File: src/rtl/alu_pkg.sv
// Shared definitions for the execution-stage ALU pipeline.
// Contents:
//   - opcode encodings (OP_OP1 .. OP_SBC); 7, E and F are undefined
//   - flags_t: the {n, z, c, v} condition-flag bundle
//   - decode helpers: is_arith, is_sub, is_reverse, is_illegal
package alu_pkg;

  localparam logic [3:0] OP_OP1 = 4'h0;
  localparam logic [3:0] OP_OP2 = 4'h1;
  localparam logic [3:0] OP_AND = 4'h2;
  localparam logic [3:0] OP_ORR = 4'h3;
  localparam logic [3:0] OP_EOR = 4'h4;
  localparam logic [3:0] OP_BIC = 4'h5;
  localparam logic [3:0] OP_MVN = 4'h6;
  localparam logic [3:0] OP_ADD = 4'h8;
  localparam logic [3:0] OP_ADC = 4'h9;
  localparam logic [3:0] OP_RSB = 4'hA;
  localparam logic [3:0] OP_RSC = 4'hB;
  localparam logic [3:0] OP_SUB = 4'hC;
  localparam logic [3:0] OP_SBC = 4'hD;

  typedef struct packed {
    logic n;
    logic z;
    logic c;
    logic v;
  } flags_t;

  function automatic logic is_illegal(logic [3:0] op);
    return (op == 4'h7) || (op == 4'hE) || (op == 4'hF);
  endfunction

  // 8..D use the adder
  function automatic logic is_arith(logic [3:0] op);
    return op[3] & ~(op[2] & op[1]);
  endfunction

  // RSB, RSC, SUB, SBC invert the second adder input
  function automatic logic is_sub(logic [3:0] op);
    return op[3] & (op[2] ^ op[1]);
  endfunction

  // RSB, RSC swap operands before the adder
  function automatic logic is_reverse(logic [3:0] op);
    return op[3:1] == 3'b101;
  endfunction

endpackage

File: src/rtl/alu_core.sv
// Combinational ALU, split into two halves so the pipeline can cut it at the
// adder output.
//   Front half: opcode/op1/op2/c_in -> add_sum (WIDTH+1 bits), add_ovf,
//               logic_res (result of the logical opcodes).
//   Back half:  sel_* (front-half values, possibly registered) -> result,
//               flags {n,z,c,v}, illegal.
module alu_core
  import alu_pkg::*;
#(
  parameter int WIDTH = 32
) (
  input  logic [3:0]       opcode,
  input  logic [WIDTH-1:0] op1,
  input  logic [WIDTH-1:0] op2,
  input  logic             c_in,
  output logic [WIDTH:0]   add_sum,
  output logic             add_ovf,
  output logic [WIDTH-1:0] logic_res,
  input  logic [3:0]       sel_opcode,
  input  logic [WIDTH:0]   sel_sum,
  input  logic             sel_ovf,
  input  logic [WIDTH-1:0] sel_logic,
  input  logic             sel_c_in,
  input  logic             sel_v_in,
  output logic [WIDTH-1:0] result,
  output flags_t           flags,
  output logic             illegal
);

  logic [WIDTH-1:0] a;
  logic [WIDTH-1:0] b;
  logic [WIDTH-1:0] b_eff;
  logic             cin;

  // One adder for everything: a + b' + cin. Subtracts invert b and carry in
  // 1 (or c_in for the with-carry forms), so bit WIDTH is ARM's NOT-borrow.
  always_comb begin
    a       = is_reverse(opcode) ? op2 : op1;
    b       = is_reverse(opcode) ? op1 : op2;
    b_eff   = is_sub(opcode) ? ~b : b;
    cin     = opcode[0] ? c_in : is_sub(opcode);
    add_sum = {1'b0, a} + {1'b0, b_eff} + {{WIDTH{1'b0}}, cin};
    add_ovf = (a[WIDTH-1] == b_eff[WIDTH-1]) & (add_sum[WIDTH-1] != a[WIDTH-1]);
  end

  always_comb begin
    logic_res = '0;
    case (opcode)
      OP_OP1:  logic_res = op1;
      OP_OP2:  logic_res = op2;
      OP_AND:  logic_res = op1 & op2;
      OP_ORR:  logic_res = op1 | op2;
      OP_EOR:  logic_res = op1 ^ op2;
      OP_BIC:  logic_res = op1 & ~op2;
      OP_MVN:  logic_res = ~op2;
      default: logic_res = '0;
    endcase
  end

  // Logical and undefined opcodes pass the incoming C and V through.
  always_comb begin
    illegal = is_illegal(sel_opcode);
    if (illegal)                  result = '0;
    else if (is_arith(sel_opcode)) result = sel_sum[WIDTH-1:0];
    else                          result = sel_logic;
    flags.c = is_arith(sel_opcode) ? sel_sum[WIDTH] : sel_c_in;
    flags.v = is_arith(sel_opcode) ? sel_ovf : sel_v_in;
    flags.n = result[WIDTH-1];
    flags.z = (result == '0);
  end

endmodule

File: src/rtl/executor_alu_pipe.sv
// Pipelined execution-stage ALU with valid/ready handshake and flush.
// Ports:
//   clk, rst (sync, active-high), flush (kill all in-flight ops)
//   in_valid/in_ready, opcode, op1, op2, c_in, v_in : operation input
//   out_valid/out_ready, result, n/z/c/v_flag, illegal : result output
// STAGES=1: result registered one cycle after acceptance.
// STAGES=2: adder sum and logic result registered first, flags/selection in
//           the output register one cycle later.
//
// Handshake: a transfer happens on a rising edge where valid and ready are
// both high. A stage may load when it is empty or its content moves on in
// the same edge. in_ready is combinational from out_ready (no skid buffer)
// and is forced low while flush is high.
module executor_alu_pipe
  import alu_pkg::*;
#(
  parameter int WIDTH  = 32,
  parameter int STAGES = 1
) (
  input  logic             clk,
  input  logic             rst,
  input  logic             flush,
  input  logic             in_valid,
  output logic             in_ready,
  input  logic [3:0]       opcode,
  input  logic [WIDTH-1:0] op1,
  input  logic [WIDTH-1:0] op2,
  input  logic             c_in,
  input  logic             v_in,
  output logic             out_valid,
  input  logic             out_ready,
  output logic [WIDTH-1:0] result,
  output logic             n_flag,
  output logic             z_flag,
  output logic             c_flag,
  output logic             v_flag,
  output logic             illegal
);

  logic             out_adv;     // output register may load this edge
  logic             feed_valid;  // op presented to the output register
  logic [WIDTH:0]   add_sum;
  logic             add_ovf;
  logic [WIDTH-1:0] logic_res;
  logic [3:0]       sel_opcode;
  logic [WIDTH:0]   sel_sum;
  logic             sel_ovf;
  logic [WIDTH-1:0] sel_logic;
  logic             sel_c_in;
  logic             sel_v_in;
  logic [WIDTH-1:0] fin_result;
  flags_t           fin_flags;
  logic             fin_illegal;
  flags_t           out_flags;

  assign out_adv = ~out_valid | out_ready;

  alu_core #(.WIDTH(WIDTH)) u_core (
    .opcode     (opcode),
    .op1        (op1),
    .op2        (op2),
    .c_in       (c_in),
    .add_sum    (add_sum),
    .add_ovf    (add_ovf),
    .logic_res  (logic_res),
    .sel_opcode (sel_opcode),
    .sel_sum    (sel_sum),
    .sel_ovf    (sel_ovf),
    .sel_logic  (sel_logic),
    .sel_c_in   (sel_c_in),
    .sel_v_in   (sel_v_in),
    .result     (fin_result),
    .flags      (fin_flags),
    .illegal    (fin_illegal)
  );

  if (STAGES == 2) begin : g_two
    logic             s1_valid;
    logic [3:0]       s1_opcode;
    logic [WIDTH:0]   s1_sum;
    logic             s1_ovf;
    logic [WIDTH-1:0] s1_logic;
    logic             s1_c_in;
    logic             s1_v_in;

    assign in_ready   = ~flush & (~s1_valid | out_adv);
    assign feed_valid = s1_valid;

    always_ff @(posedge clk) begin
      if (rst || flush)             s1_valid <= 1'b0;
      else if (~s1_valid | out_adv) s1_valid <= in_valid;
    end

    // Payload is don't-care while s1_valid is low, so no reset here.
    always_ff @(posedge clk) begin
      if (in_valid & in_ready) begin
        s1_opcode <= opcode;
        s1_sum    <= add_sum;
        s1_ovf    <= add_ovf;
        s1_logic  <= logic_res;
        s1_c_in   <= c_in;
        s1_v_in   <= v_in;
      end
    end

    assign sel_opcode = s1_opcode;
    assign sel_sum    = s1_sum;
    assign sel_ovf    = s1_ovf;
    assign sel_logic  = s1_logic;
    assign sel_c_in   = s1_c_in;
    assign sel_v_in   = s1_v_in;
  end else begin : g_one
    assign in_ready   = ~flush & out_adv;
    assign feed_valid = in_valid;
    assign sel_opcode = opcode;
    assign sel_sum    = add_sum;
    assign sel_ovf    = add_ovf;
    assign sel_logic  = logic_res;
    assign sel_c_in   = c_in;
    assign sel_v_in   = v_in;
  end

  // Output register: payload is reset so outputs read 0 until the first
  // result; afterwards it only reloads when a valid op moves in, which keeps
  // it stable under backpressure.
  always_ff @(posedge clk) begin
    if (rst) begin
      out_valid <= 1'b0;
      result    <= '0;
      out_flags <= '0;
      illegal   <= 1'b0;
    end else if (flush) begin
      out_valid <= 1'b0;
    end else if (out_adv) begin
      out_valid <= feed_valid;
      if (feed_valid) begin
        result    <= fin_result;
        out_flags <= fin_flags;
        illegal   <= fin_illegal;
      end
    end
  end

  assign n_flag = out_flags.n;
  assign z_flag = out_flags.z;
  assign c_flag = out_flags.c;
  assign v_flag = out_flags.v;

endmodule

File: config.mk
export PLATFORM = asap7
export DESIGN_NAME = executor_alu_pipe
export DESIGN_NICKNAME = d
export VERILOG_FILES = /design/src/rtl/alu_pkg.sv /design/src/rtl/alu_core.sv /design/src/rtl/executor_alu_pipe.sv
export SDC_FILE = /design/constraint.sdc
export NUM_CORES = 1
export LEC_CHECK = 0
export BUFFER_PORTS_ARGS = -buffer_cell BUFx2_ASAP7_75t_R
export CORE_ASPECT_RATIO = 2
export CORE_MARGIN = 1
export CORE_UTILIZATION = 62
export CORNER = WC
export DETAILED_ROUTE_END_ITERATION = 6
export PLACE_DENSITY = 0.89
export SYNTH_ARGS = -nofsm -noshare
export SYNTH_HDL_FRONTEND = slang
export SYNTH_SLANG_ARGS = --single-unit
export TNS_END_PERCENT = 10
File: constraint.sdc
# times in ps, capacitances in fF
create_clock -name clk -period 1550 [get_ports clk]
set_input_delay 155 -clock clk [delete_from_list [all_inputs] [get_ports clk]]
set_output_delay 155 -clock clk [all_outputs]
set_load 5 [all_outputs]
==> flow_results.xml, run 1 <==
<?xml version="1.0" encoding="UTF-8"?>
<metrics>
  <group name="cells_and_area">
    <metric name="antenna-diode-count" unit="">0</metric>
    <metric name="drive_gt1_share" unit="%">39.23</metric>
    <metric name="design.final.nets" unit="">1460</metric>
    <metric name="area_of_the_multi_input_gates" unit="µm²">120.9</metric>
    <metric name="final.fill_count" unit="">1305</metric>
    <metric name="synthToLayoutAreaGrowth" unit="%">1.777</metric>
    <metric name="sequential_cell_area" unit="µm²">10.79</metric>
  </group>
  <group name="placed_design">
    <metric name="placement.io_buffers" unit="">113</metric>
    <metric name="gp_routability_congestion" unit="">0.6677</metric>
    <metric name="dp.final_hpwl" unit="mm">3.071</metric>
  </group>
  <group name="timing">
    <metric name="setup-violations-final" unit="">0</metric>
    <metric name="grt_setup_unrepaired" unit="">no</metric>
    <metric name="fmaxAchievable" unit="MHz">788.9</metric>
    <metric name="timing.setup.tns" unit="ps">0</metric>
    <metric name="timing.clock.skew" unit="ps">3.126</metric>
    <metric name="max_slew_margin" unit="%">21.03</metric>
    <metric name="pin_slew_with_the_least_headroom_to_its_limit" unit="ps">252.7</metric>
    <metric name="final.period_utilization" unit="%">81.78</metric>
    <metric name="timing.final.max_slew_violations" unit="">0</metric>
    <metric name="timing.final.hold_violations" unit="">0</metric>
    <metric name="final_period_minus_worst_setup_slack" unit="ps">1268</metric>
  </group>
  <group name="clock_tree">
    <metric name="postCtsHoldBufs" unit="">0</metric>
    <metric name="post_cts_resized" unit="">0</metric>
    <metric name="post-cts-setup-buffers" unit="">0</metric>
    <metric name="cts.path.max_buffers" unit="">2</metric>
    <metric name="tritoncts_num_sinks" unit="">37</metric>
    <metric name="clkLatencyLatePin" unit="ps">67</metric>
    <metric name="cts_inserted_buffers" unit="">5</metric>
    <metric name="post_cts_clock_slew_at_the_launch_and_capture_registers_of_the_worst_setup_and_hold_paths" unit="ps">20</metric>
    <metric name="root_buffer" unit="">BUFx8_ASAP7_75t_R</metric>
    <metric name="cts.htree.levels" unit="">2</metric>
    <metric name="tritoncts_clock_tree" unit="">done</metric>
  </group>
  <group name="yosys">
    <metric name="yosysWarningCount" unit="">1</metric>
    <metric name="synth_commonest_cells" unit="">AO21x1_ASAP7_75t_R (174), BUFx2_ASAP7_75t_R (169), INVx1_ASAP7_75t_R (117)</metric>
    <metric name="synth-seq-area-share" unit="%">7.187</metric>
    <metric name="ys_dominant_reg_cell" unit="">DFFHQNx1_ASAP7_75t_R</metric>
    <metric name="synthDominantCellAreaShare" unit="%">10.14</metric>
    <metric name="netlist_area" unit="µm²">150.1</metric>
    <metric name="syn_inst" unit="">1422</metric>
    <metric name="synth.lib_cells_used.distinct" unit="">41</metric>
    <metric name="synth_fp_nets" unit="">1499</metric>
    <metric name="post-synth-top-count-cell" unit="">AO21x1_ASAP7_75t_R</metric>
    <metric name="yosys_reg_bits" unit="">37</metric>
    <metric name="cell_type_with_the_largest_total_area_after_synthesis" unit="">AO21x1_ASAP7_75t_R</metric>
    <metric name="synth.top_cells.by_area" unit="">AO21x1_ASAP7_75t_R (10%), BUFx2_ASAP7_75t_R (8.2%), XNOR2x2_ASAP7_75t_R (7.9%)</metric>
    <metric name="asyncSetResetFlopFracSynth" unit="%">0</metric>
    <metric name="syn_area_per_cell" unit="µm²">0.1056</metric>
  </group>
  <group name="worst_setup_path">
    <metric name="rrSetupSlack" unit="ps">693</metric>
    <metric name="critPathRequiredTime" unit="ps">1597</metric>
    <metric name="crit_chain" unit="">BUFx3, INVx2, AND3x1, AND2x2, AO21x1, XNOR2x2, FAx1, OR2x2, AND5x1, OR5x1, OA211x2, OR3x1, AO32x1, OR4x1, OR3x1, OR5x1, OR5x1, OR5x1, OR3x1, AOI21x1</metric>
    <metric name="worstPathArrival" unit="ps">1314</metric>
    <metric name="crit_path_max_cell_delay" unit="ps">118</metric>
    <metric name="critical-path-top-cell-by-count" unit="">OR5x1_ASAP7_75t_R</metric>
    <metric name="critPathLaunchType" unit="">input pin</metric>
    <metric name="timing.critical_path.fanout_max" unit="">25</metric>
    <metric name="critical_path.top_delay_family" unit="">simple AND/OR/NAND/NOR gates</metric>
    <metric name="worstPathBufferInverterCount" unit="">2</metric>
    <metric name="cp_slowest_cell" unit="">AND3x1_ASAP7_75t_R</metric>
    <metric name="setup.worst_path.end_class" unit="">flip-flop</metric>
    <metric name="crit_type" unit="">input pin to flip-flop</metric>
  </group>
  <group name="global_routing">
    <metric name="grt_first_pass_wirelength" unit="mm">6.157</metric>
    <metric name="grt_pass1_vias" unit="">12260</metric>
    <metric name="global_route.usage.total" unit="%">15.05</metric>
    <metric name="grt_use_m3" unit="%">33.70</metric>
    <metric name="grt_busiest_layer" unit="">M3</metric>
    <metric name="global_route.overflow_total" unit="">0</metric>
    <metric name="grt_start_max_net_pins" unit="">63</metric>
    <metric name="globalRoutem4Util" unit="%">2.491</metric>
    <metric name="gr-usage-m2" unit="%">30.64</metric>
  </group>
  <group name="route">
    <metric name="routed_wl" unit="mm">4.057</metric>
    <metric name="detailed_route_via_count" unit="">13950</metric>
    <metric name="dr.pass1.iters" unit="">4</metric>
    <metric name="ant_nets" unit="">0</metric>
    <metric name="detail_route.vias_per_cell" unit="">9.020</metric>
    <metric name="drtIter0Drc" unit="">539</metric>
    <metric name="drc_errors" unit="">0</metric>
    <metric name="wl_per_cell" unit="µm">2.624</metric>
  </group>
  <group name="status">
    <metric name="outcome" unit="">finished clean</metric>
  </group>
  <group name="die">
    <metric name="floorplan.core_area" unit="µm²">239.7</metric>
    <metric name="die_area" unit="µm²">312.1</metric>
    <metric name="initial_core_util" unit="%">62.62</metric>
    <metric name="fp.dieW" unit="µm">13.00</metric>
    <metric name="top_level_ports" unit="">114</metric>
    <metric name="floorplan.rows" unit="">81</metric>
    <metric name="floorplan.die.height" unit="µm">24.00</metric>
  </group>
  <group name="power_and_ir_drop">
    <metric name="leakage" unit="nW">1618</metric>
    <metric name="vdd_ir_drop_max" unit="mV">1.018</metric>
    <metric name="p_per_area" unit="nW/µm²">1011</metric>
    <metric name="total_power" unit="W">0.0001544</metric>
  </group>
  <group name="run">
    <metric name="cap_violations" unit="">0</metric>
  </group>
  <group name="hold_path">
    <metric name="hp-class" unit="">flip-flop to flip-flop</metric>
  </group>
</metrics>
-- registers in the layout, summed over array words and instances, names as in the netlist --
name       flops
c_flag         1
result        32
v_flag         1
illegal        1
z_flag         1
out_valid      1
-- through the flow --
stage | util, % | setup slack (ps) | instance area (µm²) | instances | hold WS (ps)
after floorplan | - | 307.6 | 150.1 | 1422 | 81.78
after global placement | 63.16 | 239.6 | 151.4 | 1538 | 86.12
after detailed placement | 63.16 | 227.5 | 151.4 | 1538 | 86.05
after CTS | 63.73 | 304.4 | 152.8 | 1546 | 87.05
after global routing | 63.73 | 266.6 | 152.8 | 1546 | 90.32
final | 63.73 | 282.4 | 152.8 | 1546 | 86.76
-- final timing paths --
path	from	endpoint	cells after the start
hold reg to reg	result[12]$_SDFFE_PP0P_	result[12]$_SDFFE_PP0P_	1
setup / recovery	opcode[2]	z_flag$_SDFFE_PP0P_	20
hold / removal	result[12]$_SDFFE_PP0P_	result[12]$_SDFFE_PP0P_	1
setup reg to reg	out_valid$_SDFFE_PP0P_	z_flag$_SDFFE_PP0P_	13
-- cells in the final DEF (no fill, tap or decap), drive strengths merged --
| cell type | synthesis | final |
|---|---|---|
| AND2 | 112 | 112 |
| AND3 | 75 | 75 |
| AND4 | 21 | 21 |
| AND5 | 22 | 22 |
| AO21 | 174 | 174 |
| AO211 | 7 | 7 |
| AO22 | 22 | 22 |
| AO221 | 68 | 68 |
| AO222 | 2 | 2 |
| AO31 | 6 | 6 |
| AO32 | 33 | 33 |
| AOI21 | 21 | 21 |
| AOI211 | 13 | 13 |
| AOI22 | 4 | 4 |
| AOI221 | 5 | 5 |
| BUF | 177 | 139 |
| DFFHQN | 37 | 37 |
| FA | 2 | 2 |
| INV | 118 | 118 |
| MAJ | 5 | 5 |
| NAND2 | 64 | 64 |
| NAND3 | 8 | 8 |
| NOR2 | 56 | 56 |
| NOR3 | 4 | 4 |
| OA21 | 50 | 50 |
| OA211 | 89 | 89 |
| OA22 | 3 | 3 |
| OA31 | 12 | 12 |
| OA33 | 6 | 6 |
| OAI21 | 24 | 24 |
| OAI22 | 3 | 3 |
| OR2 | 29 | 29 |
| OR3 | 37 | 37 |
| OR4 | 25 | 25 |
| OR5 | 9 | 9 |
| XNOR2 | 74 | 74 |
| XOR2 | 5 | 5 |
-- metal layers --
| layer | part of all wire [%] | routed length, µm |
|---|---|---|
| M7 | 0 | 0 |
| M5 | 5.3 | 215 |
| M4 | 14 | 588 |
| M3 | 54 | 2174 |
| M6 | 0 | 0 |
| M2 | 27 | 1078 |
-- cell families after synthesis --
family / Yosys count / share of synthesized area, %
AO/OA/AOI/OAI: 542 / 42.79
flip-flops: 37 / 7.187
adder cells (fa/ha/maj): 7 / 0.7090
XOR/XNOR: 79 / 8.440
buffers and inverters: 295 / 12.28
AND/OR/NAND/NOR: 462 / 28.59
-- report_power, final --
group	total [W]	internal (W)	switching, W
Clock	0.0000206	0.0000133	0.00000733
Sequential	0.0000250	0.0000244	0.000000464
Combinational	0.000109	0.0000499	0.0000574
-- cell type report --
type	instances	share of cell area, %
Sequential cell	37	7.062
Multi-Input combinational cell	1090	79.13
Timing Repair Buffer	131	6.422
Inverter	118	3.407
Clock buffer	8	0.8875
Tap cell	162	3.092
(Power assumes the default switching activity.)
==> run 2, diff against run 1 <==
clock period = 1290 ps   (was 1550 ps; I/O delays follow)
==> run 2 against run 1 <==
Against the previous run: clock power about the same; clock skew fell by 1.1 ps; cell area hardly changed; via count increased by 0.70%; sequential share of layout area hardly changed; die area unchanged.
==> flow_results.xml, run 2 (synthesis results as in run 1) <==
<?xml version="1.0" encoding="UTF-8"?>
<metrics>
  <group name="hold_path">
    <metric name="worst_hold_startpoint" unit="">result[12]$_SDFFE_PP0P_</metric>
    <metric name="hp-class" unit="">flip-flop to flip-flop</metric>
    <metric name="min_path_cells" unit="">1</metric>
  </group>
  <group name="route">
    <metric name="drtIter0Drc" unit="">509</metric>
    <metric name="wl_m2" unit="mm">1.107</metric>
    <metric name="ant_nets" unit="">0</metric>
    <metric name="total_length_of_routed_m3_wires" unit="mm">2.201</metric>
    <metric name="wl_per_cell" unit="µm">2.632</metric>
    <metric name="dr.pass1.iters" unit="">4</metric>
    <metric name="routed.top_layer" unit="">M6</metric>
    <metric name="detail_route.vias_per_cell" unit="">9.060</metric>
    <metric name="dr_wl_m4" unit="µm">562</metric>
    <metric name="routed_wl" unit="mm">4.080</metric>
    <metric name="detailed_route_via_count" unit="">14040</metric>
    <metric name="drc_errors" unit="">0</metric>
  </group>
  <group name="timing">
    <metric name="max_slew_margin" unit="%">26.70</metric>
    <metric name="timing.clock.skew" unit="ps">2.062</metric>
    <metric name="grt_setup_unrepaired" unit="">no</metric>
    <metric name="timing.final.max_slew_violations" unit="">0</metric>
    <metric name="final.period_utilization" unit="%">89.56</metric>
    <metric name="setup-violations-final" unit="">0</metric>
    <metric name="fmaxAchievable" unit="MHz">865.6</metric>
    <metric name="final_period_minus_worst_setup_slack" unit="ps">1155</metric>
    <metric name="timing.setup.tns" unit="ps">0</metric>
    <metric name="pin_slew_with_the_least_headroom_to_its_limit" unit="ps">234.6</metric>
    <metric name="timing.final.hold_violations" unit="">0</metric>
    <metric name="final_layout_worst_hold_slack" unit="ps">89.33</metric>
    <metric name="layout_setup_ws" unit="ps">134.7</metric>
  </group>
  <group name="global_routing">
    <metric name="grt_start_max_net_pins" unit="">63</metric>
    <metric name="grt_pass1_vias" unit="">12400</metric>
    <metric name="grt_first_pass_wirelength" unit="mm">6.223</metric>
    <metric name="global_route.usage.total" unit="%">15.10</metric>
    <metric name="global_route.overflow_total" unit="">0</metric>
  </group>
  <group name="worst_setup_path">
    <metric name="critPathRequiredTime" unit="ps">1336</metric>
    <metric name="r2r.worst_path.cells" unit="">13</metric>
    <metric name="timing.critical_path.fanout_max" unit="">19</metric>
    <metric name="worst_r2r_startpoint" unit="">out_valid$_SDFFE_PP0P_</metric>
    <metric name="setup.worst_path.end_class" unit="">flip-flop</metric>
    <metric name="worstPathArrival" unit="ps">1201</metric>
    <metric name="cp_startpoint" unit="">opcode[2]</metric>
    <metric name="crit_type" unit="">input pin to flip-flop</metric>
    <metric name="critPathLaunchType" unit="">input pin</metric>
  </group>
  <group name="cells_and_area">
    <metric name="final.fill_count" unit="">1279</metric>
    <metric name="fin_cells" unit="">1550</metric>
    <metric name="synthToLayoutAreaGrowth" unit="%">1.797</metric>
    <metric name="final_common_cell" unit="">AO21x1_ASAP7_75t_R</metric>
    <metric name="design.final.nets" unit="">1465</metric>
    <metric name="drive_gt1_share" unit="%">39.41</metric>
    <metric name="layout.cells.most_common_list" unit="">AO21x1_ASAP7_75t_R (174), BUFx2_ASAP7_75t_R (128), INVx1_ASAP7_75t_R (115)</metric>
    <metric name="top_register" unit="">result</metric>
    <metric name="largest_register_ffs" unit="">32</metric>
    <metric name="antenna-diode-count" unit="">0</metric>
  </group>
  <group name="placed_design">
    <metric name="dp_cells" unit="">1543</metric>
    <metric name="dp.final_hpwl" unit="mm">3.083</metric>
    <metric name="gp_routability_congestion" unit="">0.6903</metric>
    <metric name="preCtsSetupSlack" unit="ps">71.31</metric>
    <metric name="placement.io_buffers" unit="">113</metric>
  </group>
  <group name="run">
    <metric name="cap_violations" unit="">0</metric>
  </group>
  <group name="power_and_ir_drop">
    <metric name="total_power" unit="W">0.0001810</metric>
    <metric name="leakage" unit="nW">1616</metric>
    <metric name="vdd_ir_drop_max" unit="mV">1.596</metric>
    <metric name="p_per_area" unit="nW/µm²">1184</metric>
  </group>
  <group name="die">
    <metric name="floorplan.rows" unit="">81</metric>
    <metric name="floorplan.core_area" unit="µm²">239.7</metric>
    <metric name="die_area" unit="µm²">312.1</metric>
    <metric name="fp.dieW" unit="µm">13.00</metric>
    <metric name="floorplan.die.height" unit="µm">24.00</metric>
    <metric name="initial_core_util" unit="%">62.62</metric>
    <metric name="top_level_ports" unit="">114</metric>
  </group>
  <group name="clock_tree">
    <metric name="cts.path.max_buffers" unit="">2</metric>
    <metric name="root_buffer" unit="">BUFx8_ASAP7_75t_R</metric>
    <metric name="post-cts-setup-buffers" unit="">0</metric>
    <metric name="tritoncts_clock_tree" unit="">done</metric>
    <metric name="tritoncts_num_sinks" unit="">37</metric>
    <metric name="post_cts_resized" unit="">0</metric>
    <metric name="cts.htree.levels" unit="">2</metric>
    <metric name="postCtsHoldBufs" unit="">0</metric>
    <metric name="post_cts_clock_slew_at_the_launch_and_capture_registers_of_the_worst_setup_and_hold_paths" unit="ps">21</metric>
    <metric name="clkLatencyLatePin" unit="ps">66</metric>
    <metric name="cts_inserted_buffers" unit="">5</metric>
  </group>
  <group name="status">
    <metric name="outcome" unit="">finished clean</metric>
  </group>
</metrics>
-- run 2: cell types whose count changed in the layout (fill, tap and decap cells not counted), sizes merged --
cell and delta:
BUF +4
-- run 2: cell type report --
type                       instances  area (µm²)  area share, %
multi-input combinational       1090       120.9          79.11
sequential                        37       10.79          7.060
timing repair buffer             136       10.13          6.631
inverter                         118       5.205          3.406
tap                              162       4.724          3.091
clock buffer                       7       1.064         0.6965
-- run 2: worst paths after layout --
| path | to | slack (ps) |
|---|---|---|
| worst max-delay path | z_flag$_SDFFE_PP0P_ | 135 |
| worst min-delay path | result[12]$_SDFFE_PP0P_ | 89 |
| worst max register to register | z_flag$_SDFFE_PP0P_ | 432 |
| worst min register to register | result[12]$_SDFFE_PP0P_ | 89 |
-- run 2: power breakdown --
part | internal (W) | total, W | leakage [nW] | switching (W)
Clock | 0.0000120 | 0.0000204 | 19.3 | 0.00000842
Combinational | 0.0000600 | 0.000130 | 1500 | 0.0000690
Sequential | 0.0000294 | 0.0000301 | 101 | 0.000000587
Total | 0.000101 | 0.000181 | 1620 | 0.0000780
-- run 2: per-stage QoR --
stage	cell area, µm²	utilization, %
floorplan	150.1	-
global placement	151.7	63.30
detailed placement	151.7	63.30
CTS	152.8	63.74
global route	152.8	63.74
finish	152.8	63.74
-- run 2: metal layers --
layer  track usage (%)  up-vias
M3               33.99     1378
M2               31.09     7337
M5               4.981        2
M7                   0        -
M4               2.349      178
M6                   0        0
M1                   -     5148
-- run 2: worst max-delay path, stage by stage --
cell                 delay (ps)
BUFx3_ASAP7_75t_R            45
INVx2_ASAP7_75t_R            22
AND3x1_ASAP7_75t_R           80
AND2x2_ASAP7_75t_R           50
AO21x1_ASAP7_75t_R           26
XNOR2x2_ASAP7_75t_R          38
FAx1_ASAP7_75t_R             72
OR2x2_ASAP7_75t_R            62
AND5x1_ASAP7_75t_R           39
OR5x1_ASAP7_75t_R            71
OA211x2_ASAP7_75t_R          62
OR3x1_ASAP7_75t_R            47
AO32x1_ASAP7_75t_R           54
OR4x1_ASAP7_75t_R            54
OR3x1_ASAP7_75t_R            45
OR5x1_ASAP7_75t_R            73
OR5x1_ASAP7_75t_R            83
OR5x1_ASAP7_75t_R            76
OR3x1_ASAP7_75t_R            49
AOI21x1_ASAP7_75t_R          18
==> run 3, diff against run 2 <==
RECOVER_POWER = 100   (was unset)
==> run 3 against run 2 <==
Against the previous run: non-clock buffer count is the same; wire length grew 0.12%; power is essentially flat; first-iteration DRC count grew 14%; final cell count is the same; critical path depth is the same; global-route usage is the same; register-to-register slack is essentially flat; sequential share of layout area is essentially flat; via count grew 0.43%; clock-buffer cell count is the same; critical path type unchanged; largest cell class unchanged.
==> flow_results.xml, run 3 (synthesis results as in run 1) <==
<?xml version="1.0" encoding="UTF-8"?>
<metrics>
  <group name="status">
    <metric name="outcome" unit="">finished clean</metric>
  </group>
  <group name="global_routing">
    <metric name="grt_start_max_net_pins" unit="">63</metric>
    <metric name="grt_first_pass_wirelength" unit="mm">6.223</metric>
    <metric name="global_route.overflow_total" unit="">0</metric>
    <metric name="grt_pass1_vias" unit="">12400</metric>
    <metric name="global_route.usage.total" unit="%">15.10</metric>
  </group>
  <group name="timing">
    <metric name="pin_slew_with_the_least_headroom_to_its_limit" unit="ps">222.3</metric>
    <metric name="fmaxAchievable" unit="MHz">843.3</metric>
    <metric name="timing.final.hold_violations" unit="">0</metric>
    <metric name="final.period_utilization" unit="%">91.92</metric>
    <metric name="final_period_minus_worst_setup_slack" unit="ps">1186</metric>
    <metric name="timing.setup.tns" unit="ps">0</metric>
    <metric name="grt_setup_unrepaired" unit="">no</metric>
    <metric name="timing.clock.skew" unit="ps">2.161</metric>
    <metric name="setup-violations-final" unit="">0</metric>
    <metric name="max_slew_margin" unit="%">30.53</metric>
    <metric name="timing.final.max_slew_violations" unit="">0</metric>
    <metric name="final_layout_worst_hold_slack" unit="ps">89.32</metric>
  </group>
  <group name="route">
    <metric name="routed_wl" unit="mm">4.085</metric>
    <metric name="ant_nets" unit="">0</metric>
    <metric name="dr.pass1.iters" unit="">4</metric>
    <metric name="wl_per_cell" unit="µm">2.635</metric>
    <metric name="drtIter0Drc" unit="">578</metric>
    <metric name="detailed_route_via_count" unit="">14100</metric>
    <metric name="detail_route.vias_per_cell" unit="">9.099</metric>
    <metric name="drc_errors" unit="">0</metric>
  </group>
  <group name="clock_tree">
    <metric name="tritoncts_num_sinks" unit="">37</metric>
    <metric name="post_cts_clock_slew_at_the_launch_and_capture_registers_of_the_worst_setup_and_hold_paths" unit="ps">21</metric>
    <metric name="cts_inserted_buffers" unit="">5</metric>
    <metric name="post-cts-setup-buffers" unit="">0</metric>
    <metric name="cts.path.max_buffers" unit="">2</metric>
    <metric name="cts.htree.levels" unit="">2</metric>
    <metric name="tritoncts_clock_tree" unit="">done</metric>
    <metric name="post_cts_resized" unit="">0</metric>
    <metric name="clkLatencyLatePin" unit="ps">66</metric>
    <metric name="root_buffer" unit="">BUFx8_ASAP7_75t_R</metric>
    <metric name="postCtsHoldBufs" unit="">0</metric>
  </group>
  <group name="die">
    <metric name="top_level_ports" unit="">114</metric>
    <metric name="floorplan.core_area" unit="µm²">239.7</metric>
    <metric name="floorplan.die.height" unit="µm">24.00</metric>
    <metric name="initial_core_util" unit="%">62.62</metric>
    <metric name="floorplan.rows" unit="">81</metric>
    <metric name="die_area" unit="µm²">312.1</metric>
    <metric name="fp.dieW" unit="µm">13.00</metric>
  </group>
  <group name="cells_and_area">
    <metric name="fin_cells" unit="">1550</metric>
    <metric name="layout.cells.most_common_list" unit="">AO21x1_ASAP7_75t_R (174), BUFx2_ASAP7_75t_R (129), INVx1_ASAP7_75t_R (116)</metric>
    <metric name="final_common_cell" unit="">AO21x1_ASAP7_75t_R</metric>
    <metric name="largest_register_ffs" unit="">32</metric>
    <metric name="top_register" unit="">result</metric>
    <metric name="antenna-diode-count" unit="">0</metric>
    <metric name="design.final.nets" unit="">1465</metric>
    <metric name="final_core_occ" unit="%">63.73</metric>
    <metric name="synthToLayoutAreaGrowth" unit="%">1.777</metric>
    <metric name="drive_gt1_share" unit="%">39.34</metric>
  </group>
  <group name="placed_design">
    <metric name="dp_cells" unit="">1543</metric>
    <metric name="dp.final_hpwl" unit="mm">3.083</metric>
    <metric name="placement.io_buffers" unit="">113</metric>
    <metric name="gp_routability_congestion" unit="">0.6903</metric>
  </group>
  <group name="worst_setup_path">
    <metric name="critPathLaunchType" unit="">input pin</metric>
    <metric name="setup.worst_path.end_class" unit="">flip-flop</metric>
    <metric name="crit_type" unit="">input pin to flip-flop</metric>
    <metric name="critPathRequiredTime" unit="ps">1336</metric>
    <metric name="worstPathArrival" unit="ps">1231</metric>
    <metric name="timing.critical_path.fanout_max" unit="">19</metric>
  </group>
  <group name="power_and_ir_drop">
    <metric name="vdd_ir_drop_max" unit="mV">1.595</metric>
    <metric name="total_power" unit="W">0.0001809</metric>
    <metric name="p_per_area" unit="nW/µm²">1184</metric>
    <metric name="leakage" unit="nW">1615</metric>
  </group>
  <group name="run">
    <metric name="cap_violations" unit="">0</metric>
  </group>
  <group name="hold_path">
    <metric name="hp-class" unit="">flip-flop to flip-flop</metric>
  </group>
</metrics>
[run 3: worst max-delay path: stages]
cell and delay (ps):
BUFx2_ASAP7_75t_R 57, INVx1_ASAP7_75t_R 35, AND3x1_ASAP7_75t_R 85, AND2x2_ASAP7_75t_R 50, AO21x1_ASAP7_75t_R 25, XNOR2x2_ASAP7_75t_R 37
FAx1_ASAP7_75t_R 72, OR2x2_ASAP7_75t_R 63, AND5x1_ASAP7_75t_R 39, OR5x1_ASAP7_75t_R 72, OA211x2_ASAP7_75t_R 62, OR3x1_ASAP7_75t_R 47
AO32x1_ASAP7_75t_R 54, OR4x1_ASAP7_75t_R 55, OR3x1_ASAP7_75t_R 45, OR5x1_ASAP7_75t_R 73, OR5x1_ASAP7_75t_R 83, OR5x1_ASAP7_75t_R 76
OR3x1_ASAP7_75t_R 49, AOI21x1_ASAP7_75t_R 18
[run 3: per-stage QoR]
stage / cell area, µm² / setup WS [ps]
2_1_floorplan: 150.1 / 73.59
3_3_place_gp: 151.7 / 89.96
3_5_place_dp: 151.7 / 71.31
4_1_cts: 152.8 / 148.0
5_1_grt: 152.8 / 82.18
6_report: 152.8 / 104.2
[run 3: path summary, 6_finish.rpt]
kind | depth (start not counted) | slack, ps | startpoint | to
worst min register to register | 1 | 89 | result[12]$_SDFFE_PP0P_ | result[12]$_SDFFE_PP0P_
worst min-delay path | 1 | 89 | result[12]$_SDFFE_PP0P_ | result[12]$_SDFFE_PP0P_
worst max register to register | 13 | 432 | out_valid$_SDFFE_PP0P_ | z_flag$_SDFFE_PP0P_
worst max-delay path | 20 | 104 | opcode[2] | z_flag$_SDFFE_PP0P_
[run 3: final cells by class]
class | count | area, µm²
multi-input cells | 1090 | 120.9
fillers | 1281 | 86.96
flip-flops and latches | 37 | 10.79
repair buffers | 136 | 10.12
inverters | 118 | 5.190
well taps | 162 | 4.724
clock buffers | 7 | 1.064
[run 3: per-layer routing]
metal,routed length [µm],track usage (%),vias to the layer above
M7,0,0,-
M6,0,0,0
M5,221,4.981,2
M4,566,2.349,184
M3,2191,33.99,1381
M2,1105,31.09,7389
M1,-,-,5148
[run 3: where the power goes]
part           switching [W]   total, W  internal (W)
Clock             0.00000838  0.0000204     0.0000120
Combinational      0.0000690   0.000130     0.0000599
Sequential       0.000000586  0.0000301     0.0000294
Total              0.0000780   0.000181      0.000101
